This design was run with a modified .lib file in place of the original IHP SG13G2 PDK's. Gate delays, capacitances and power were changed (see the excerpt below), so these are not the results of the original IHP SG13G2. The PDK's .lef, .gds and wire RC files are unchanged.

**src/rtl/debug_uart_tx_arbiter_pkg.sv**
```systemverilog
// rtl/debug_uart_tx_arbiter_pkg.sv - shared states and default timing constants
// for the debug UART TX ownership arbiter.
package debug_uart_tx_arbiter_pkg;

  localparam int MCU_MAIN_CLK_RATE = 48_000_000;
  localparam int DEBUG_UART_BAUD   = 115_200;
  localparam int DEF_BAUD_PERIOD   = MCU_MAIN_CLK_RATE / DEBUG_UART_BAUD;
  localparam int DEF_IDLE_BITS     = 12;
  localparam int DEF_TIMEOUT_BITS  = 1024;

  typedef enum logic [1:0] {
    S_CPU,
    S_DRAIN_TO_OCD,
    S_OCD,
    S_DRAIN_TO_CPU
  } arb_state_e;

  function automatic logic is_drain(arb_state_e s);
    return (s == S_DRAIN_TO_OCD) || (s == S_DRAIN_TO_CPU);
  endfunction

endpackage

```
**src/rtl/uart_bit_tick.sv**
```systemverilog
// rtl/uart_bit_tick.sv - bit-period prescaler; tick_o pulses one cycle every
// BAUD_PERIOD clocks while clear_i is low.
module uart_bit_tick #(
  parameter int BAUD_PERIOD = 4
) (
  input  logic clk_i,
  input  logic rst_ni,
  input  logic clear_i,
  output logic tick_o
);

  localparam int CW = $clog2(BAUD_PERIOD);
  localparam logic [CW-1:0] LAST = CW'(BAUD_PERIOD - 1);

  logic [CW-1:0] cnt_q, cnt_d;

  assign tick_o = !clear_i && (cnt_q == LAST);

  always_comb begin
    cnt_d = cnt_q + 1'b1;
    if (clear_i || (cnt_q == LAST)) begin
      cnt_d = '0;
    end
  end

  always_ff @(posedge clk_i or negedge rst_ni) begin
    if (!rst_ni) begin
      cnt_q <= '0;
    end else begin
      cnt_q <= cnt_d;
    end
  end

endmodule

```
**src/rtl/debug_uart_tx_arbiter.sv**
```systemverilog
// rtl/debug_uart_tx_arbiter.sv - hands the debug UART pin between CPU and OCD,
// waiting for the old talker to go idle (or time out) before switching.
module debug_uart_tx_arbiter
  import debug_uart_tx_arbiter_pkg::*;
#(
  parameter int BAUD_PERIOD  = DEF_BAUD_PERIOD,
  parameter int IDLE_BITS    = DEF_IDLE_BITS,
  parameter int TIMEOUT_BITS = DEF_TIMEOUT_BITS
) (
  input  logic clk,
  input  logic reset_n,
  input  logic sel_ocd1_cpu0,
  input  logic tx_cpu,
  input  logic tx_ocd,
  output logic TXD,
  output logic active_ocd,
  output logic switch_pending
);

  localparam int IW = $clog2(IDLE_BITS) + 1;
  localparam int TW = $clog2(TIMEOUT_BITS) + 1;
  localparam logic [IW-1:0] IDLE_LIM = IW'(IDLE_BITS);
  localparam logic [TW-1:0] TOUT_LIM = TW'(TIMEOUT_BITS);

  arb_state_e    state_q, state_d;
  logic          sel_q, cpu_q, ocd_q, txd_q;
  logic [IW-1:0] idle_q, idle_d, idle_nxt;
  logic [TW-1:0] tout_q, tout_d, tout_nxt;
  logic          old_line, bit_tick, done;

  uart_bit_tick #(.BAUD_PERIOD(BAUD_PERIOD)) u_bit_tick (
    .clk_i  (clk),
    .rst_ni (reset_n),
    .clear_i(!is_drain(state_q)),
    .tick_o (bit_tick)
  );

  // The old owner keeps the pin through the whole drain.
  assign old_line = (state_q == S_CPU || state_q == S_DRAIN_TO_OCD) ? cpu_q : ocd_q;
  assign done     = (idle_q == IDLE_LIM) || (tout_q == TOUT_LIM);

  always_comb begin
    idle_nxt = idle_q;
    if (!old_line) begin
      idle_nxt = '0;
    end else if (bit_tick && (idle_q != IDLE_LIM)) begin
      idle_nxt = idle_q + 1'b1;
    end
    tout_nxt = tout_q;
    if (bit_tick && (tout_q != TOUT_LIM)) begin
      tout_nxt = tout_q + 1'b1;
    end
  end

  // Counters only survive while staying in the same drain; abort is checked first.
  always_comb begin
    state_d = state_q;
    idle_d  = '0;
    tout_d  = '0;
    case (state_q)
      S_CPU: if (sel_q) state_d = S_DRAIN_TO_OCD;
      S_OCD: if (!sel_q) state_d = S_DRAIN_TO_CPU;
      S_DRAIN_TO_OCD: begin
        if (!sel_q) begin
          state_d = S_CPU;
        end else if (done) begin
          state_d = S_OCD;
        end else begin
          idle_d = idle_nxt;
          tout_d = tout_nxt;
        end
      end
      S_DRAIN_TO_CPU: begin
        if (sel_q) begin
          state_d = S_OCD;
        end else if (done) begin
          state_d = S_CPU;
        end else begin
          idle_d = idle_nxt;
          tout_d = tout_nxt;
        end
      end
      default: state_d = S_CPU;
    endcase
  end

  always_ff @(posedge clk or negedge reset_n) begin
    if (!reset_n) begin
      state_q <= S_CPU;
      sel_q   <= 1'b0;
      cpu_q   <= 1'b1;
      ocd_q   <= 1'b1;
      txd_q   <= 1'b1;
      idle_q  <= '0;
      tout_q  <= '0;
    end else begin
      state_q <= state_d;
      sel_q   <= sel_ocd1_cpu0;
      cpu_q   <= tx_cpu;
      ocd_q   <= tx_ocd;
      txd_q   <= old_line;
      idle_q  <= idle_d;
      tout_q  <= tout_d;
    end
  end

  assign TXD            = txd_q;
  assign active_ocd     = (state_q == S_OCD) || (state_q == S_DRAIN_TO_CPU);
  assign switch_pending = is_drain(state_q);

endmodule
```
**config.mk**
```make
export PLATFORM = ihp-sg13g2
export DESIGN_NAME = debug_uart_tx_arbiter
export DESIGN_NICKNAME = d
export VERILOG_FILES = /design/src/rtl/debug_uart_tx_arbiter_pkg.sv /design/src/rtl/uart_bit_tick.sv /design/src/rtl/debug_uart_tx_arbiter.sv
export SDC_FILE = /design/constraint.sdc
export NUM_CORES = 1
export LEC_CHECK = 0
export ABC_AREA = 1
export BUFFER_PORTS_ARGS = -buffer_cell sg13g2_buf_2
export CAP_MARGIN = 20
export CORE_ASPECT_RATIO = 1.4
export CORE_MARGIN = 22
export CORE_UTILIZATION = 35
export DETAILED_ROUTE_END_ITERATION = 10
export LIB_FILES = /design/modified/sg13g2_stdcell_typ_1p20V_25C.lib
export PLACE_DENSITY = 0.54
export SYNTH_ARGS = -nofsm -noshare
export SYNTH_HDL_FRONTEND = slang
export SYNTH_SLANG_ARGS = --single-unit
```
**constraint.sdc**
```tcl
create_clock -name clk -period 6.4 [get_ports clk]
set_input_delay 0.32 -clock clk [delete_from_list [all_inputs] [get_ports clk]]
set_output_delay 0.32 -clock clk [all_outputs]
set_load 0.05 [all_outputs]
```
**ihp-sg13g2_excerpts/config.mk**
```make
# From ihp-sg13g2/config.mk (excerpt)
# A value set with ?= is a default, which the design's own settings replace.
export DONT_USE_CELLS += \
sg13g2_lgcp_1 \
sg13g2_sighold \
sg13g2_slgcp_1 \
sg13g2_dfrbp_2
export IO_PLACER_V ?= Metal2
export IO_PLACER_H ?= Metal3
export CORE_MARGIN ?= 17.5
export PLACE_DENSITY ?= 0.65
export MIN_ROUTING_LAYER    ?= Metal2
export MAX_ROUTING_LAYER    ?= Metal5
```
**ihp-sg13g2_excerpts/tech.lef**
```lef
# From ihp-sg13g2/lef/sg13g2_tech.lef (excerpt)
LAYER Metal2
  TYPE ROUTING ;
  DIRECTION VERTICAL ;
  PITCH 0.48 ;
  WIDTH 0.20 ;
END Metal2
LAYER Metal3
  TYPE ROUTING ;
  DIRECTION HORIZONTAL ;
  PITCH 0.42 ;
  WIDTH 0.20 ;
END Metal3
LAYER Metal4
  TYPE ROUTING ;
  DIRECTION VERTICAL ;
  PITCH 0.48 ;
  WIDTH 0.20 ;
END Metal4
LAYER Metal5
  TYPE ROUTING ;
  DIRECTION HORIZONTAL ;
  PITCH 0.42 ;
  WIDTH 0.20 ;
END Metal5
# From ihp-sg13g2/lef/sg13g2_stdcell.lef (excerpt)
SITE CoreSite
  CLASS CORE ;
  SIZE 0.48 BY 3.78 ;
END CoreSite
```
**ihp-sg13g2_excerpts/setRC.tcl**
```tcl
# From ihp-sg13g2/setRC.tcl (excerpt)
# kohm/um and pF/um, for estimates until the routed wires are extracted.
set_layer_rc -layer Metal2 -resistance 2.53519E-03 -capacitance 1.69121E-04
set_layer_rc -layer Metal3 -resistance 1.54329E-03 -capacitance 1.82832E-04
set_layer_rc -layer Metal4 -resistance 6.31424E-04 -capacitance 1.66454E-04
set_layer_rc -layer Metal5 -resistance 6.84051E-04 -capacitance 8.57431E-05
set_wire_rc -signal -resistance 2.07259E-03 -capacitance 1.73072E-04
set_wire_rc -clock -resistance 2.48603E-03 -capacitance 1.44812E-04
```
**ihp-sg13g2_excerpts/modified/cells.lib**
```liberty
/* modified .lib: these are not the original PDK's values */
/* An excerpt, not the whole library; the values are the modified ones that the flow read. Cells:
   for some kinds of gate, the type with the most total area after synthesis (run 1). It also covers
   part of the worst setup path after synthesis (run 1). Delay tables are given for some arcs of
   that path, cut to the rows and columns near its slews and loads. Of an arc's conditions, only
   those that set its delay on the path are kept. The other tables are samples, cut to their first
   index points. Everything else is left out. */
/* /design/modified/sg13g2_stdcell_typ_1p20V_25C.lib (modified) */
library (sg13g2_stdcell_typ_1p20V_25C) {
  delay_model : table_lookup;
  capacitive_load_unit (1,pf);
  leakage_power_unit : "1pW";
  time_unit : "1ns";
  voltage_unit : "1V";
  nom_voltage : 1.2;
  power_lut_template (POWER_7x7ds1) {
    variable_1 : input_transition_time;
    variable_2 : total_output_net_capacitance;
  }
  lu_table_template (TIMING_DELAY_7x7ds1) {
    variable_1 : input_net_transition;
    variable_2 : total_output_net_capacitance;
  }
  power_lut_template (passive_POWER_7x1ds1) {
    variable_1 : input_transition_time;
  }
  cell (sg13g2_a21oi_1) {
    area : 9.072;
    cell_leakage_power : 51.5147;
    pin (Y) {
      direction : "output";
      function : "!((A1*A2)+B1)";
      timing () {
        related_pin : "A1";
        timing_sense : negative_unate;
        timing_type : combinational;
        cell_rise (TIMING_DELAY_7x7ds1) {
          index_1 ("0.0186, 0.0966, 0.174");
          index_2 ("0.001, 0.0234, 0.039");
          values ( \
            "0.064267, 0.244823, 0.368168", \
            "0.0995275, 0.289292, 0.413218", \
            "0.118829, 0.326679, 0.452182" \
          );
        }
      }
    }
    pin (A1) {
      direction : "input";
      capacitance : 0.0039181;
      rise_capacitance : 0.0038817;
      fall_capacitance : 0.0039545;
    }
    pin (A2) {
      direction : "input";
      capacitance : 0.00396434;
      rise_capacitance : 0.00402457;
      fall_capacitance : 0.00390411;
    }
    pin (B1) {
      direction : "input";
      capacitance : 0.00374178;
      rise_capacitance : 0.00383344;
      fall_capacitance : 0.00365013;
    }
  }
  cell (sg13g2_and3_1) {
    area : 12.7008;
    cell_leakage_power : 108.53;
    pin (X) {
      direction : "output";
      function : "(A*B*C)";
      timing () {
        related_pin : "A";
        timing_sense : positive_unate;
        timing_type : combinational;
        cell_rise (TIMING_DELAY_7x7ds1) {
          index_1 ("0.0186, 0.0966, 0.174");
          index_2 ("0.001, 0.0234, 0.039");
          values ( \
            "0.102486, 0.188679, 0.238797", \
            "0.138738, 0.225513, 0.275959", \
            "0.165128, 0.253652, 0.304123" \
          );
        }
      }
    }
    pin (A) {
      direction : "input";
      capacitance : 0.00322036;
      rise_capacitance : 0.00321132;
      fall_capacitance : 0.00322939;
    }
    pin (B) {
      direction : "input";
      capacitance : 0.0031933;
      rise_capacitance : 0.00324679;
      fall_capacitance : 0.00313981;
    }
    pin (C) {
      direction : "input";
      capacitance : 0.00320355;
      rise_capacitance : 0.00327229;
      fall_capacitance : 0.0031348;
    }
  }
  cell (sg13g2_buf_2) {
    area : 9.072;
    cell_leakage_power : 101.665;
    pin (X) {
      direction : "output";
      function : "A";
      timing () {
        related_pin : "A";
        timing_sense : positive_unate;
        timing_type : combinational;
        cell_rise (TIMING_DELAY_7x7ds1) {
          index_1 ("0.0186, 0.0966, 0.174");
          index_2 ("0.001, 0.0468, 0.078");
          values ( \
            "0.0925127, 0.208233, 0.280446", \
            "0.154289, 0.271793, 0.343926", \
            "0.194259, 0.314208, 0.386451" \
          );
        }
      }
    }
    pin (A) {
      direction : "input";
      capacitance : 0.00269784;
      rise_capacitance : 0.00274289;
      fall_capacitance : 0.00265279;
    }
  }
  cell (sg13g2_dfrbpq_1) {
    area : 48.9888;
    cell_leakage_power : 387.992;
    pin (Q) {
      direction : "output";
      function : "IQ";
      timing () {
        related_pin : "CLK";
        timing_sense : non_unate;
        timing_type : rising_edge;
        cell_rise (TIMING_DELAY_7x7ds1) {
          index_1 ("0.0186, 0.0966");
          index_2 ("0.001, 0.0234");
          values ( \
            "0.24541, 0.347843", \
            "0.304396, 0.407732" \
          );
        }
      }
    }
    pin (CLK) {
      direction : "input";
      capacitance : 0.00290816;
      rise_capacitance : 0.00311782;
      fall_capacitance : 0.00266357;
      internal_power () {
        rise_power (passive_POWER_7x1ds1) {
          index_1 ("0.0186, 0.0966, 0.174");
          values ( \
            "0.0171225, 0.0165238, 0.0165647" \
          );
        }
      }
    }
    pin (D) {
      direction : "input";
      capacitance : 0.0014906;
      rise_capacitance : 0.00148001;
      fall_capacitance : 0.00150121;
    }
    pin (RESET_B) {
      direction : "input";
      capacitance : 0.00534099;
      rise_capacitance : 0.00535142;
      fall_capacitance : 0.0053323;
    }
    ff (IQ,IQN) {
      clear : "RESET_B'";
      clocked_on : "CLK";
      next_state : "D";
    }
  }
  cell (sg13g2_inv_1) {
    area : 5.4432;
    cell_leakage_power : 33.3917;
    pin (Y) {
      direction : "output";
      function : "!(A)";
      internal_power () {
        related_pin : "A";
        rise_power (POWER_7x7ds1) {
          index_1 ("0.0186, 0.0966");
          index_2 ("0.001, 0.0234, 0.039");
          values ( \
            "0.00276343, 0.0035536, 0.00354274", \
            "0.00276261, 0.00311375, 0.00325327" \
          );
        }
      }
    }
    pin (A) {
      direction : "input";
      capacitance : 0.00309685;
      rise_capacitance : 0.00315274;
      fall_capacitance : 0.00304097;
    }
  }
  cell (sg13g2_inv_2) {
    area : 7.2576;
    pin (Y) {
      direction : "output";
      function : "!(A)";
      timing () {
        related_pin : "A";
        timing_sense : negative_unate;
        timing_type : combinational;
        cell_rise (TIMING_DELAY_7x7ds1) {
          index_1 ("0.0186, 0.0966");
          index_2 ("0.001, 0.0468");
          values ( \
            "0.0207429, 0.0977904", \
            "0.0390497, 0.146991" \
          );
        }
      }
    }
    pin (A) {
      direction : "input";
      capacitance : 0.00612887;
      rise_capacitance : 0.00623851;
      fall_capacitance : 0.00601922;
    }
  }
  cell (sg13g2_mux2_1) {
    area : 18.144;
    cell_leakage_power : 100.999;
    pin (X) {
      direction : "output";
      function : "(!S*A0)+(S*A1)";
      timing () {
        related_pin : "A0";
        timing_sense : positive_unate;
        timing_type : combinational;
        cell_rise (TIMING_DELAY_7x7ds1) {
          index_1 ("0.0186, 0.0966, 0.174");
          index_2 ("0.001, 0.0234, 0.039");
          values ( \
            "0.0668757, 0.126655, 0.16423", \
            "0.0969375, 0.156998, 0.194655", \
            "0.117394, 0.178211, 0.215989" \
          );
        }
      }
    }
    pin (A0) {
      direction : "input";
      capacitance : 0.00297519;
      rise_capacitance : 0.00302062;
      fall_capacitance : 0.00292975;
    }
    pin (A1) {
      direction : "input";
      capacitance : 0.00308653;
      rise_capacitance : 0.00313178;
      fall_capacitance : 0.00304128;
    }
    pin (S) {
      direction : "input";
      capacitance : 0.00540383;
      rise_capacitance : 0.00545335;
      fall_capacitance : 0.00535431;
    }
  }
  cell (sg13g2_nand2_1) {
    area : 7.2576;
    cell_leakage_power : 52.8096;
    pin (Y) {
      direction : "output";
      function : "!(A*B)";
      internal_power () {
        related_pin : "B";
        rise_power (POWER_7x7ds1) {
          index_1 ("0.0186, 0.0966");
          index_2 ("0.001, 0.0234");
          values ( \
            "0.00199488, 0.00214576", \
            "0.00183887, 0.00200654" \
          );
        }
      }
    }
    pin (A) {
      direction : "input";
      capacitance : 0.00401144;
      rise_capacitance : 0.00406942;
      fall_capacitance : 0.00395347;
    }
    pin (B) {
      direction : "input";
      capacitance : 0.00413959;
      rise_capacitance : 0.00430348;
      fall_capacitance : 0.00397568;
    }
  }
  cell (sg13g2_nand2_2) {
    area : 10.8864;
    pin (Y) {
      direction : "output";
      function : "!(A*B)";
      timing () {
        related_pin : "B";
        timing_sense : negative_unate;
        timing_type : combinational;
        cell_fall (TIMING_DELAY_7x7ds1) {
          index_1 ("0.0186, 0.0966");
          index_2 ("0.001, 0.0468, 0.078");
          values ( \
            "0.0392416, 0.155826, 0.233622", \
            "0.0671059, 0.199079, 0.277712" \
          );
        }
      }
    }
    pin (A) {
      direction : "input";
      capacitance : 0.00777235;
      rise_capacitance : 0.00790107;
      fall_capacitance : 0.00764365;
    }
    pin (B) {
      direction : "input";
      capacitance : 0.00794125;
      rise_capacitance : 0.00827371;
      fall_capacitance : 0.00760879;
    }
  }
  cell (sg13g2_nand4_1) {
    area : 10.8864;
    pin (Y) {
      direction : "output";
      function : "!(A*B*C*D)";
      timing () {
        related_pin : "A";
        timing_sense : negative_unate;
        timing_type : combinational;
        cell_fall (TIMING_DELAY_7x7ds1) {
          index_1 ("0.0186, 0.0966, 0.174");
          index_2 ("0.001, 0.0234");
          values ( \
            "0.0668564, 0.276366", \
            "0.097442, 0.315316", \
            "0.118993, 0.354212" \
          );
        }
      }
    }
    pin (A) {
      direction : "input";
      capacitance : 0.00399073;
      rise_capacitance : 0.00403443;
      fall_capacitance : 0.00394702;
    }
    pin (B) {
      direction : "input";
      capacitance : 0.00418437;
      rise_capacitance : 0.0043187;
      fall_capacitance : 0.00405003;
    }
    pin (C) {
      direction : "input";
      capacitance : 0.00421041;
      rise_capacitance : 0.0043624;
      fall_capacitance : 0.00405841;
    }
    pin (D) {
      direction : "input";
      capacitance : 0.00416908;
      rise_capacitance : 0.00433857;
      fall_capacitance : 0.00399961;
    }
  }
  cell (sg13g2_nor2_1) {
    area : 7.2576;
    cell_leakage_power : 33.1694;
    pin (Y) {
      direction : "output";
      function : "!(A+B)";
    }
    pin (A) {
      direction : "input";
      capacitance : 0.0040137;
      rise_capacitance : 0.00397608;
      fall_capacitance : 0.00405132;
    }
    pin (B) {
      direction : "input";
      capacitance : 0.00385316;
      rise_capacitance : 0.00395046;
      fall_capacitance : 0.00375585;
    }
  }
  cell (sg13g2_nor2b_1) {
    area : 9.072;
    pin (Y) {
      direction : "output";
      function : "!(A+!B_N)";
      timing () {
        related_pin : "A";
        timing_sense : negative_unate;
        timing_type : combinational;
        cell_rise (TIMING_DELAY_7x7ds1) {
          index_1 ("0.0186, 0.0966");
          index_2 ("0.001, 0.0234");
          values ( \
            "0.0515701, 0.245408", \
            "0.085051, 0.296906" \
          );
        }
      }
    }
    pin (A) {
      direction : "input";
      capacitance : 0.00385899;
      rise_capacitance : 0.00395654;
      fall_capacitance : 0.00376145;
    }
    pin (B_N) {
      direction : "input";
      capacitance : 0.00299103;
      rise_capacitance : 0.00303089;
      fall_capacitance : 0.00295118;
    }
  }
  cell (sg13g2_nor2b_2) {
    area : 12.7008;
    pin (Y) {
      direction : "output";
      function : "!(A+!B_N)";
      timing () {
        related_pin : "A";
        timing_sense : negative_unate;
        timing_type : combinational;
        cell_rise (TIMING_DELAY_7x7ds1) {
          index_1 ("0.174, 0.3294");
          index_2 ("0.001, 0.0468");
          values ( \
            "0.0900867, 0.3443", \
            "0.111181, 0.428749" \
          );
        }
      }
    }
    pin (A) {
      direction : "input";
      capacitance : 0.00748658;
      rise_capacitance : 0.00769293;
      fall_capacitance : 0.00728024;
    }
    pin (B_N) {
      direction : "input";
      capacitance : 0.00353822;
      rise_capacitance : 0.00359703;
      fall_capacitance : 0.00347941;
    }
  }
  cell (sg13g2_o21ai_1) {
    area : 9.072;
    cell_leakage_power : 65.8528;
    pin (Y) {
      direction : "output";
      function : "!((A1+A2)*B1)";
      timing () {
        related_pin : "A1";
        timing_sense : negative_unate;
        timing_type : combinational;
        cell_rise (TIMING_DELAY_7x7ds1) {
          index_1 ("0.0186, 0.0966, 0.174");
          index_2 ("0.001, 0.0234, 0.039");
          values ( \
            "0.100931, 0.337677, 0.499786", \
            "0.143976, 0.386608, 0.549145", \
            "0.171965, 0.428485, 0.591616" \
          );
        }
      }
    }
    pin (A1) {
      direction : "input";
      capacitance : 0.00340527;
      rise_capacitance : 0.00349882;
      fall_capacitance : 0.00331171;
    }
    pin (A2) {
      direction : "input";
      capacitance : 0.00337401;
      rise_capacitance : 0.00356282;
      fall_capacitance : 0.0031852;
    }
    pin (B1) {
      direction : "input";
      capacitance : 0.00324173;
      rise_capacitance : 0.00333262;
      fall_capacitance : 0.00315084;
    }
  }
  cell (sg13g2_or2_2) {
    area : 10.8864;
    cell_leakage_power : 122.727;
    pin (X) {
      direction : "output";
      function : "(A+B)";
      timing () {
        related_pin : "A";
        timing_sense : positive_unate;
        timing_type : combinational;
        cell_rise (TIMING_DELAY_7x7ds1) {
          index_1 ("0.0186, 0.0966");
          index_2 ("0.001, 0.0468, 0.078");
          values ( \
            "0.091211, 0.189316, 0.249122", \
            "0.148127, 0.247285, 0.307068" \
          );
        }
      }
    }
    pin (A) {
      direction : "input";
      capacitance : 0.0027017;
      rise_capacitance : 0.00268881;
      fall_capacitance : 0.0027146;
    }
    pin (B) {
      direction : "input";
      capacitance : 0.00251199;
      rise_capacitance : 0.00256963;
      fall_capacitance : 0.00245434;
    }
  }
  cell (sg13g2_xnor2_1) {
    area : 14.5152;
    cell_leakage_power : 126.599;
    pin (Y) {
      direction : "output";
      function : "!(A^B)";
      timing () {
        related_pin : "B";
        timing_sense : positive_unate;
        timing_type : combinational;
        when : "A";
        cell_fall (TIMING_DELAY_7x7ds1) {
          index_1 ("0.174, 0.3294, 0.6408");
          index_2 ("0.001, 0.0234, 0.039");
          values ( \
            "0.142213, 0.250308, 0.323062", \
            "0.176193, 0.287296, 0.359865", \
            "0.222209, 0.337882, 0.41074" \
          );
        }
      }
    }
    pin (A) {
      direction : "input";
      capacitance : 0.00511583;
      rise_capacitance : 0.00514603;
      fall_capacitance : 0.00508563;
    }
    pin (B) {
      direction : "input";
      capacitance : 0.00463036;
      rise_capacitance : 0.00464975;
      fall_capacitance : 0.00461098;
    }
  }
}
```
# results with the modified .lib
# Cells and area after synthesis (run 1), for the excerpt's cell types
synth_cells_by_type:
  columns: ["cell_type", "n", "total_area_um2"]
  rows:
  - ["dfrbpq_1", 31, 1518.7]
  - ["inv_1", 35, 190.5]
  - ["nand2_1", 20, 145.2]
  - ["nor2_1", 17, 123.4]
  - ["a21oi_1", 10, 90.7]
  - ["nand4_1", 5, 54.4]
  - ["o21ai_1", 6, 54.4]
  - ["and3_1", 4, 50.8]
  - ["xnor2_1", 3, 43.5]
  - ["nor2b_2", 3, 38.1]
  - ["mux2_1", 2, 36.3]
  - ["nor2b_1", 2, 18.1]
  - ["nand2_2", 1, 10.9]
  - ["or2_2", 1, 10.9]
  - ["buf_2", 1, 9.1]
  - ["inv_2", 1, 7.3]
  - ["other types (8)", 22, 217.7]
  - ["all cells", 164, 2620.0]

# Cell delays on the worst setup path before layout (run 1)
# No wires, ideal clock.
synth_path_start:
  path_kind: "register -> register"
  launch_clk_at_ns: 0.0000
synth_path_arcs:
  columns: ["cell_type", "pins", "edges", "in_slew_ns", "load_pF", "arc_delay_ns"]
  rows:
  - ["dfrbpq_1", "CLK->Q", "rise->rise", 0.0000, 0.0114, 0.2790]
  - ["nand2_2", "B->Y", "rise->fall", 0.0898, 0.0178, 0.1125]
  - ["inv_2", "A->Y", "fall->rise", 0.0866, 0.0040, 0.0436]
  - ["nand4_1", "A->Y", "rise->fall", 0.0335, 0.0181, 0.2341]
  - ["nor2b_2", "A->Y", "fall->rise", 0.2711, 0.0153, 0.1951]
  - ["nand4_1", "A->Y", "rise->fall", 0.1712, 0.0112, 0.2249]
  - ["nor2b_2", "A->Y", "fall->rise", 0.2039, 0.0113, 0.1538]
  - ["nand4_1", "A->Y", "rise->fall", 0.1343, 0.0103, 0.2021]
  - ["nor2b_2", "A->Y", "fall->rise", 0.1878, 0.0187, 0.1924]
  - ["nand4_1", "A->Y", "rise->fall", 0.1719, 0.0086, 0.1977]
  - ["xnor2_1", "B->Y", "fall->fall", 0.1743, 0.0038, 0.1556]
  - ["nor2b_1", "A->Y", "fall->rise", 0.0581, 0.0015, 0.0729]
synth_capture:
  arrival_time_ns: 2.0636
  required_time_ns: 6.1990
  slack_ns: 4.1354

# results with the modified .lib
==> results of run 1 <==
==> power by group through the flow <==
stage / registers, mW / clock network (mW) / logic, mW
final: 0.441 / 0.105 / 0.0787
after global routing: 0.442 / 0.117 / 0.0868
after CTS: 0.441 / 0.108 / 0.0803
after detailed placement: 0.449 / 0 / 0.0800
after global placement: 0.449 / 0 / 0.0797
after floorplan: 0.457 / 0 / 0.0532
==> state kept, by name, indices dropped and copies added, names as in the netlist <==
name	cells
tout_q	11
u_bit_tick.cnt_q	9
idle_q	5
state_q	2
TXD	1
cpu_q	1
ocd_q	1
sel_q	1
==> per-stage QoR <==
stage / utilization [%] / hold WS [ps] / cell area, um^2 / power (mW)
global route: 39.7 / 17.7 / 2850 / 0.646
CTS: 39.7 / 40.3 / 2850 / 0.630
global placement: 37.8 / 410 / 2710 / 0.528
finish: 39.7 / 58.2 / 2850 / 0.625
floorplan: - / 371 / 2620 / 0.510
detailed placement: 37.8 / 414 / 2710 / 0.529
==> cell families after synthesis <==
kind of cell,synth area share [%]
xor+xnor,2.22
buf+inv,8.17
compound gates,6.99
mux,1.39
simple gates,23.3
flops,58.0
==> synthesized netlist by cell type (2+ instances only) <==
cell and instances:
o21ai_1 6, nor2b_1 2, xnor2_1 3, mux2_1 2
nand2_1 20, nand2b_1 6, nor2_1 17, and2_1 2
and3_1 4, nand4_1 5, a21o_1 3, nand3_1 7
a21oi_1 10, dfrbpq_1 31, inv_1 35, nor2b_2 3
==> path summary, 6_finish.rpt <==
check / endpoint / start / slack, ps / cells after the start
hold / removal: sel_q$_DFF_PN0_ / sel_ocd1_cpu0 / 60 / 1
setup reg to reg: tout_q[10]$_DFF_PN0_ / u_bit_tick.cnt_q[1]$_DFF_PN0_ / 3800 / 11
hold reg to reg: TXD$_DFF_PN1_ / cpu_q$_DFF_PN1_ / 440 / 1
setup / recovery: tout_q[10]$_DFF_PN0_ / u_bit_tick.cnt_q[1]$_DFF_PN0_ / 3800 / 11
min in group asynchronous: idle_q[3]$_DFF_PN0_ / reset_n / 250 / 1
max in group asynchronous: u_bit_tick.cnt_q[1]$_DFF_PN0_ / reset_n / 5130 / 3
==> metal layers <==
layer	vias to the layer above	GRT usage, %	wire, um
Metal3	11	4.85	1330
Metal4	0	0	52
Metal5	-	0	0
Metal1	579	-	-
Metal2	446	8.79	2120
==> area by class of cell <==
type / instances / area (um^2)
sequential: 31 / 1520
fill: 458 / 4320
multi-input combinational: 95 / 887
timing repair buffer: 13 / 107
clock inverter: 1 / 5.44
clock buffer: 9 / 131
inverter: 36 / 198
==> placed cells by master (no fill, tap or decap), drive strengths merged <==
cell type / count
a21o: 3
a21oi: 10
and2: 2
and3: 4
buf: 22
dfrbpq: 31
inv: 37
mux2: 2
nand2: 21
nand2b: 6
nand3: 7
nand3b: 1
nand4: 5
nor2: 17
nor2b: 5
nor3: 1
o21ai: 6
or2: 1
xnor2: 3
xor2: 1
==> worst max-delay path: cells and delay by family, from the launching register on <==
kind | cells | cell delay (ps)
xor+xnor | 1 | 160
buf+inv | 1 | 50
simple gates | 9 | 1840
flops | 1 | 340
==> run summary, run 1 <==
Power spent charging and discharging nets = 0.101 mW
Post-synth design cell area = 2620 um^2
Kind of end point of the critical path = register
Clock network fraction of total power = 16.8%
Global routing usage summed across all routing layers = 3.28%
Num rows = 26
Critical Path AT = 2800 ps
Count of H-tree levels built during CTS = 3
Via density per instance = 5.60
Number of cells produced by synthesis = 164
Core Box Area = 7170 um^2
Via Count = 1036
Final total negative setup slack = 0 ps
Number of max-slew violations in the final report = 0
Worst stage delay on the critical path = 340 ps
Register area share after synthesis = 58.0%
Mean Syn Cell Area = 16.0 um^2
Antenna diode instance count = 0
First-pass GRT wire length = 5.96 mm
Total overflow reported by the global router = 0
Number of buffers on the longest clock path = 2
Hold violation total from the final report = 0
Final antenna-violating net count = 0
Class of the tightest hold or removal check = in -> reg
Combinational group share of total power = 12.6%
Final HPWL from detailed placement = 2.64 mm
Critical path cell sequence = nand2_2 > inv_2 > nand4_1 > nor2b_2 > nand4_1 > nor2b_2 > nand4_1 > nor2b_2 > nand4_1 > xnor2_1 > nor2b_1
Total Nets Final = 191
Share of the cycle needed by the critical path after routing = 40.7%
Clock transition time at the flip-flop clock pins of the worst setup and hold paths = 60 ps
Post-Route WL = 3.50 mm
Portion of total power attributed to sequential cells = 70.6%
Number of design-rule violations left by the first detailed-router iteration = 67
Number of setup buffers added after CTS = 0
Critical Path Source Type = register
Worst slew slack as a fraction of its limit = 84.5%
Crit path max-delay cell type = dfrbpq_1
Most used flip-flop cell after synthesis = dfrbpq_1
Weighted congestion reported at the end of routability-driven placement = 0.470
Pins over their fanout limit = 0
Number of endpoints failing setup at the final stage = 0
Largest fanout on the critical path = 5
TritonCTS clock tree = built
Height of the chip = 146 um
Time the final worst path needs with I/O delays and setup = 2600 ps
Vias in the first global route = 1061
Later-pin clock latency in the skew report = 400 ps
Number of distinct standard cells referenced by the synthesized netlist = 24
Final routed DRC violation total = 0
Post-CTS sizing = 0
Clock sinks = 31
Placement Setup Slack = 3840 ps
Required time at the endpoint of the critical path = 6600 ps
Yosys Warn Count = 1
Antenna violations before repair = 0
Area of the die = 17100 um^2
Int Power = 0.524 mW
Area share of the largest cell type after synthesis = 58.0%
Measured slew at the worst slew-check pin = 390 ps
Layout Area Growth over Synthesis = 8.66%
Total of flip-flops plus latches after synthesis = 31
Fraction of final layout cells with drive strength greater than 1 = 11.9%
Maximum capacitance violations = 0
IO Count = 8
Cell taking the most area after synthesis = dfrbpq_1
Maximum number of pins on one net before global-route repair = 9
Die Width = 117 um
Placed insts = 175
Worst path most repeated cell = nand4_1
Unrepaired setup endpoints after global routing = no
Power density over the cells = 220 nW/um^2
Final worst clock skew = 6.63 ps
Clock buffer count from CTS = 9
Initial standard-cell utilization of the core = 36.5%
Clock Root Buffer = buf_4
IO Port Bufs = 7
Cts hold-fix bufs = 0
Worst supply voltage drop on vdd = 1.06 mV
Average routed wire per standard cell = 18.9 um
Synth area leaders = dfrbpq_1 (58%), inv_1 (7.3%), nand2_1 (5.5%)
Post-layout instance count excluding filler cells = 185
Run status = completed
Synth Net Count = 169
Count of inserted tapcells = 0
Setup slack after layout = 3800 ps
Max Freq = 384 MHz
Switching share of total power = 16.1%
TritonRoute pass-1 iters = 4
Leakage power total = 122 nW
Crit path kind = reg -> reg
Note: power is estimated with default switching activity, not from simulation.
==> inputs of run 2 (changes only) <==
==> constraint.sdc (replaced) <==
create_clock -name clk -period 2.4 [get_ports clk]
set_input_delay 0.12 -clock clk [delete_from_list [all_inputs] [get_ports clk]]
set_output_delay 0.12 -clock clk [all_outputs]
set_load 0.05 [all_outputs]
# results with the modified .lib
==> run summary, run 2 (synthesis gave the netlist of run 1 again) <==
Fraction of final layout cells with drive strength greater than 1 = 14.4% (was 11.9%)
Layout Area Growth over Synthesis = 14.8% (was 8.66%)
Later-pin clock latency in the skew report = 400 ps (about the same)
Final HPWL from detailed placement = 2.63 mm (was 2.64 mm)
Final total negative setup slack = 0 ps (unchanged)
Kind of end point of the critical path = register (unchanged)
Critical Path AT = 2440 ps (was 2800 ps)
Required time at the endpoint of the critical path = 2610 ps (was 6600 ps)
Clock buffer count from CTS = 9 (unchanged)
Core Box Area = 7170 um^2 (unchanged)
Worst supply voltage drop on vdd = 2.10 mV (was 1.06 mV)
Height of the chip = 146 um (unchanged)
Number of flip-flops under the largest register name = 11 (unchanged)
Max Freq = 448 MHz (was 384 MHz)
Fillcell total = 448 (was 458)
Post-route total power = 1.67 mW (was 0.625 mW)
Number of max-slew violations in the final report = 0 (unchanged)
Run status = completed (unchanged)
Via Count = 1071 (was 1036)
Average routed wire per standard cell = 18.5 um (was 18.9 um)
First-pass GRT wire length = 5.99 mm (was 5.96 mm)
Critical Path Source Type = register (unchanged)
Count of H-tree levels built during CTS = 3 (unchanged)
Total Nets Final = 207 (was 191)
Final worst clock skew = 6.39 ps (was 6.63 ps)
Num rows = 26 (unchanged)
Design Area, Final = 3010 um^2 (was 2850 um^2)
Hold violation total from the final report = 0 (unchanged)
Worst slew slack as a fraction of its limit = 84.5% (about the same)
Share of the cycle needed by the critical path after routing = 92.9% (was 40.7%)
Largest registers ranked by flip-flop count = tout_q: 11 flops, u_bit_tick.cnt_q: 9 flops, idle_q: 5 flops (unchanged)
Measured slew at the worst slew-check pin = 389 ps (was 390 ps)
Clock sinks = 31 (unchanged)
Final antenna-violating net count = 0 (unchanged)
Critical path cell sequence = nand2_2 > inv_2 > nand4_1 > nor2b_2 > nand4_1 > nor2b_2 > nand4_1 > nor2b_2 > nand4_1 > buf_1 > nand2_1 > a21oi_1 (was nand2_2 > inv_2 > nand4_1 > nor2b_2 > nand4_1 > nor2b_2 > nand4_1 > nor2b_2 > nand4_1 > xnor2_1 > nor2b_1)
Maximum capacitance violations = 0 (unchanged)
Leading cell type in the layout, fill and taps excluded = inv_1 (unchanged)
Commonest non-fill, non-tap cells in the layout = inv_1 (36), dfrbpq_1 (29), nand2_1 (19) (was inv_1 (36), dfrbpq_1 (31), nand2_1 (20))
Final routed DRC violation total = 0 (unchanged)
Crit path max-delay cell type = dfrbpq_2 (was dfrbpq_1)
Worst stage delay on the critical path = 330 ps (was 340 ps)
Number of design-rule violations left by the first detailed-router iteration = 70 (was 67)
Via density per instance = 5.33 (was 5.60)
Cell area after placement = 2740 um^2 (was 2710 um^2)
Crit path kind = reg -> reg (unchanged)
Antenna violations before repair = 0 (unchanged)
Area of the die = 17100 um^2 (unchanged)
Pins over their fanout limit = 0 (unchanged)
TritonCTS clock tree = built (unchanged)
Maximum number of pins on one net before global-route repair = 9 (unchanged)
Number of buffers on the longest clock path = 2 (unchanged)
Global routing usage summed across all routing layers = 3.28% (unchanged)
Clock Root Buffer = buf_4 (unchanged)
Class of the tightest hold or removal check = in -> async (was in -> reg)
Register-to-register setup slack = 170 ps (was 3800 ps)
Count of inserted tapcells = 0 (unchanged)
TritonRoute pass-1 iters = 4 (unchanged)
Clock transition time at the flip-flop clock pins of the worst setup and hold paths = 60 ps (about the same)
Die Width = 117 um (unchanged)
Number of endpoints failing setup at the final stage = 0 (unchanged)
Post-Route WL = 3.71 mm (was 3.50 mm)
Vias in the first global route = 1045 (was 1061)
Tightest hold margin = 79.0 ps (was 58.2 ps)
Leakage power total = 120 nW (was 122 nW)
IO Count = 8 (unchanged)
Largest fanout on the critical path = 3 (was 5)
Power density over the cells = 556 nW/um^2 (was 220 nW/um^2)
Time the final worst path needs with I/O delays and setup = 2230 ps (was 2600 ps)
Antenna diode instance count = 0 (unchanged)
Weighted congestion reported at the end of routability-driven placement = 0.468 (was 0.470)
Initial standard-cell utilization of the core = 36.5% (unchanged)
IO Port Bufs = 7 (unchanged)
Worst path most repeated cell = nand4_1 (unchanged)
Register bank with the most flops = tout_q (unchanged)
Total overflow reported by the global router = 0 (unchanged)
run 2: cell types whose count changed in the layout (fill, tap and decap cells not counted):
cell and change:
nand2_2 +1, dfrbpq_1 -2, dlygate4sd3_1 +3, buf_2 +2, buf_1 +11, nor2_2 +2
nor2_1 -2, nand2_1 -1, dfrbpq_2 +2
run 2: layout make-up:
class	count	area, um^2	share of cell area [%]
Multi-Input combinational cell	95	898	29.9
Clock buffer	9	131	4.34
Clock inverter	1	5.44	0.181
Sequential cell	31	1520	50.6
Timing Repair Buffer	29	254	8.44
Inverter	36	198	6.57
run 2: stage by stage:
step	util, %	worst slack [ps]	instances
global placement	38.2	112	179
CTS	41.1	33.0	195
finish	42.0	170	201
detailed placement	38.2	-6.71	179
floorplan	-	135	164
global route	42.0	-15.6	201
run 2: final timing paths:
check | from | endpoint | depth (start not counted)
max | u_bit_tick.cnt_q[0]$_DFF_PN0_ | tout_q[9]$_DFF_PN0_ | 12
min | reset_n | cpu_q$_DFF_PN1_ | 1
max reg2reg | u_bit_tick.cnt_q[0]$_DFF_PN0_ | tout_q[9]$_DFF_PN0_ | 12
min reg2reg | cpu_q$_DFF_PN1_ | TXD$_DFF_PN1_ | 1
max in group asynchronous | reset_n | tout_q[4]$_DFF_PN0_ | 3
min in group clk | cpu_q$_DFF_PN1_ | TXD$_DFF_PN1_ | 1
run 2: metal layers:
| metal | GRT usage [%] | routed length, um |
|---|---|---|
| Metal5 | 0 | 0 |
| Metal4 | 0 | 51 |
| Metal3 | 4.39 | 1340 |
| Metal2 | 9.40 | 2320 |
run 2: worst max-delay path: cells and delay by family, from the launching register on:
| family | cells | cell delay (ps) |
|---|---|---|
| buffers and inverters | 2 | 250 |
| AOI/OAI and AO/OA | 1 | 60 |
| DFF | 1 | 330 |
| and+or+nand+nor | 9 | 1400 |
run 2: repair_timing:
item | 4_1_cts | 5_1_grt
hold endpoints to repair | 3 | 0
pin swaps | 2 | 4
endpoints found under the setup margin | 1 | 6
hold buffers | 3 | 0
setup buffers | 3 | 6
gates resized for setup | 0 | 5
run 2: where the power goes:
group	total, mW	internal (mW)	switching (mW)
sequential	1.19	1.16	0.0243
combinational	0.212	0.0890	0.123
clock	0.276	0.157	0.119
total	1.67	1.41	0.267
==> inputs of run 3 (changes only) <==
--- a/config.mk
+++ b/config.mk
@@ -8,12 +8,14 @@
 export ABC_AREA = 1
 export BUFFER_PORTS_ARGS = -buffer_cell sg13g2_buf_2
 export CAP_MARGIN = 20
+export CELL_PAD_IN_SITES_DETAIL_PLACEMENT = 0
+export CELL_PAD_IN_SITES_GLOBAL_PLACEMENT = 1
 export CORE_ASPECT_RATIO = 1.4
 export CORE_MARGIN = 22
 export CORE_UTILIZATION = 35
 export DETAILED_ROUTE_END_ITERATION = 10
 export LIB_FILES = /design/modified/sg13g2_stdcell_typ_1p20V_25C.lib
-export PLACE_DENSITY = 0.54
+export PLACE_DENSITY = 0.64
 export SYNTH_ARGS = -nofsm -noshare
 export SYNTH_HDL_FRONTEND = slang
 export SYNTH_SLANG_ARGS = --single-unit
# results with the modified .lib
==> run summary, run 3 (synthesis gave the netlist of run 1 again) <==
Height of the chip = 146 um (unchanged)
Final HPWL from detailed placement = 2.72 mm (was 2.63 mm)
Final worst clock skew = 2.58 ps (was 6.39 ps)
Post-Route WL = 3.80 mm (was 3.71 mm)
Leakage power total = 119 nW (was 120 nW)
Initial standard-cell utilization of the core = 36.5% (unchanged)
Number of endpoints failing setup at the final stage = 0 (unchanged)
Max Freq = 428 MHz (was 448 MHz)
Post-route total power = 1.68 mW (was 1.67 mW)
Via density per instance = 5.38 (was 5.33)
Maximum number of pins on one net before global-route repair = 9 (unchanged)
Register-to-register setup slack = 60 ps (was 170 ps)
Clock transition time at the flip-flop clock pins of the worst setup and hold paths = 60 ps (about the same)
Total overflow reported by the global router = 0 (unchanged)
Vias in the first global route = 1039 (was 1045)
Post-layout instance count excluding filler cells = 199 (was 201)
Via Count = 1070 (was 1071)
Worst slew slack as a fraction of its limit = 84.7% (was 84.5%)
Final antenna-violating net count = 0 (unchanged)
Design Area, Final = 2990 um^2 (was 3010 um^2)
Clock sinks = 31 (unchanged)
Count of H-tree levels built during CTS = 3 (unchanged)
Unrepaired setup endpoints after global routing = yes
Antenna violations before repair = 0 (unchanged)
Number of design-rule violations left by the first detailed-router iteration = 40 (was 70)
Run status = completed (unchanged)
Later-pin clock latency in the skew report = 390 ps (was 400 ps)
Kind of end point of the critical path = register (unchanged)
Setup slack after layout = 63.3 ps (was 170 ps)
Power density over the cells = 563 nW/um^2 (was 556 nW/um^2)
Class of the tightest hold or removal check = in -> async (unchanged)
Worst supply voltage drop on vdd = 5.36 mV (was 2.10 mV)
Hold violation total from the final report = 0 (unchanged)
Average routed wire per standard cell = 19.1 um (was 18.5 um)
Die Width = 117 um (unchanged)
Maximum capacitance violations = 0 (unchanged)
Total Nets Final = 205 (was 207)
IO Count = 8 (unchanged)
Critical Path Source Type = register (unchanged)
Leading cell type in the layout, fill and taps excluded = inv_1 (unchanged)
First-pass GRT wire length = 5.89 mm (was 5.99 mm)
Fraction of final layout cells with drive strength greater than 1 = 13.1% (was 14.4%)
Time the final worst path needs with I/O delays and setup = 2340 ps (was 2230 ps)
Core Box Area = 7170 um^2 (unchanged)
Final routed DRC violation total = 0 (unchanged)
Crit path kind = reg -> reg (unchanged)
Area of the die = 17100 um^2 (unchanged)
Layout Area Growth over Synthesis = 14.1% (was 14.8%)
Antenna diode instance count = 0 (unchanged)
Num rows = 26 (unchanged)
Number of flip-flops under the largest register name = 11 (unchanged)
Measured slew at the worst slew-check pin = 383 ps (was 389 ps)
Count of inserted tapcells = 0 (unchanged)
Largest fanout on the critical path = 3 (unchanged)
Register bank with the most flops = tout_q (unchanged)
Required time at the endpoint of the critical path = 2610 ps (about the same)
IO Port Bufs = 7 (unchanged)
Worst setup path startpoint = u_bit_tick.cnt_q[0]$_DFF_PN0_ (unchanged)
Weighted congestion reported at the end of routability-driven placement = 0.466 (was 0.468)
Number of max-slew violations in the final report = 0 (unchanged)
Placement Setup Slack = 81.2 ps (was -6.71 ps)
Clock buffer count from CTS = 9 (unchanged)
Cell area after placement = 2750 um^2 (was 2740 um^2)
Global routing usage summed across all routing layers = 3.28% (unchanged)
Depth of the most critical reg-to-reg path = 12 (unchanged)
Terminus of the critical flop-to-flop path = tout_q[9]$_DFF_PN0_ (unchanged)
Critical Path AT = 2550 ps (was 2440 ps)
Final cell utilization of the core = 41.7% (was 42.0%)
Origin of the critical flop-to-flop path = u_bit_tick.cnt_q[0]$_DFF_PN0_ (unchanged)
Commonest non-fill, non-tap cells in the layout = inv_1 (36), dfrbpq_1 (29), nand2_1 (20) (was inv_1 (36), dfrbpq_1 (29), nand2_1 (19))
Placed insts = 180 (was 179)
Pins over their fanout limit = 0 (unchanged)
Largest registers ranked by flip-flop count = tout_q: 11 flops, u_bit_tick.cnt_q: 9 flops, idle_q: 5 flops (unchanged)
Fillcell total = 456 (was 448)
TritonCTS clock tree = built (unchanged)
Share of the cycle needed by the critical path after routing = 97.4% (was 92.9%)
TritonRoute pass-1 iters = 4 (unchanged)
Clock Root Buffer = buf_4 (unchanged)
Number of buffers on the longest clock path = 2 (unchanged)
run 3: cell count changes in the layout (fill, tap and decap cells not counted):
cell	previous run	this run
nand2_2	2	1
nand2_1	19	20
buf_2	9	7
nor2_2	2	1
a21oi_1	10	9
a21oi_2	0	1
nor2_1	15	16
run 3: worst max-delay path, stage by stage (launching register included):
cell and delay (ps):
dfrbpq_2 330, nand2_2 90, inv_2 40, nand4_1 180, nor2b_2 160, nand4_1 250, nor2b_2 150, nand4_1 230
nor2b_2 170, nand4_1 220, buf_1 200, nand2_1 70, a21oi_2 60
run 3: timing repair:
| item | CTS | global route |
|---|---|---|
| endpoints found under the hold margin | 3 | 0 |
| setup buffers | 0 | 6 |
| hold buffers | 3 | 0 |
| endpoints found under the setup margin | 0 | 4 |
| gates resized for setup | 0 | 4 |
run 3: area by class of cell:
type                            count  area (um^2)  area share [%]
Clock buffer                        9          131            4.37
Clock inverter                      1         5.44           0.182
Inverter                           36          198            6.62
Multi-Input combinational cell     95          896            30.0
Sequential cell                    31         1520            50.9
Timing Repair Buffer               27          236            7.89
run 3: metal layers:
metal,vias to the layer above,wire length [um],track usage [%]
Metal3,13,1390,4.62
Metal5,-,0,0
Metal4,0,79,0
Metal1,605,-,-
Metal2,452,2330,9.09
run 3: how the worst max path moves through the flow:
stage	endpoint	slack, ps	cells past startpoint
6_report	tout_q[9]$_DFF_PN0_	60	12
3_3_place_gp	tout_q[10]$_DFF_PN0_	130	11
3_5_place_dp	tout_q[8]$_DFF_PN0_	80	11
4_1_cts	tout_q[8]$_DFF_PN0_	10	11
2_1_floorplan	tout_q[10]$_DFF_PN0_	140	11
5_1_grt	tout_q[10]$_DFF_PN0_	-130	11
run 3: per-stage QoR:
step	setup TNS, ps	hold slack, ps
2_1_floorplan	0	171
3_3_place_gp	0	275
3_5_place_dp	0	278
4_1_cts	0	138
5_1_grt	-360	126
6_report	0	137
run 3: power by group:
part	switching [mW]	internal [mW]
Clock	0.123	0.157
Sequential	0.0220	1.16
Combinational	0.130	0.0910
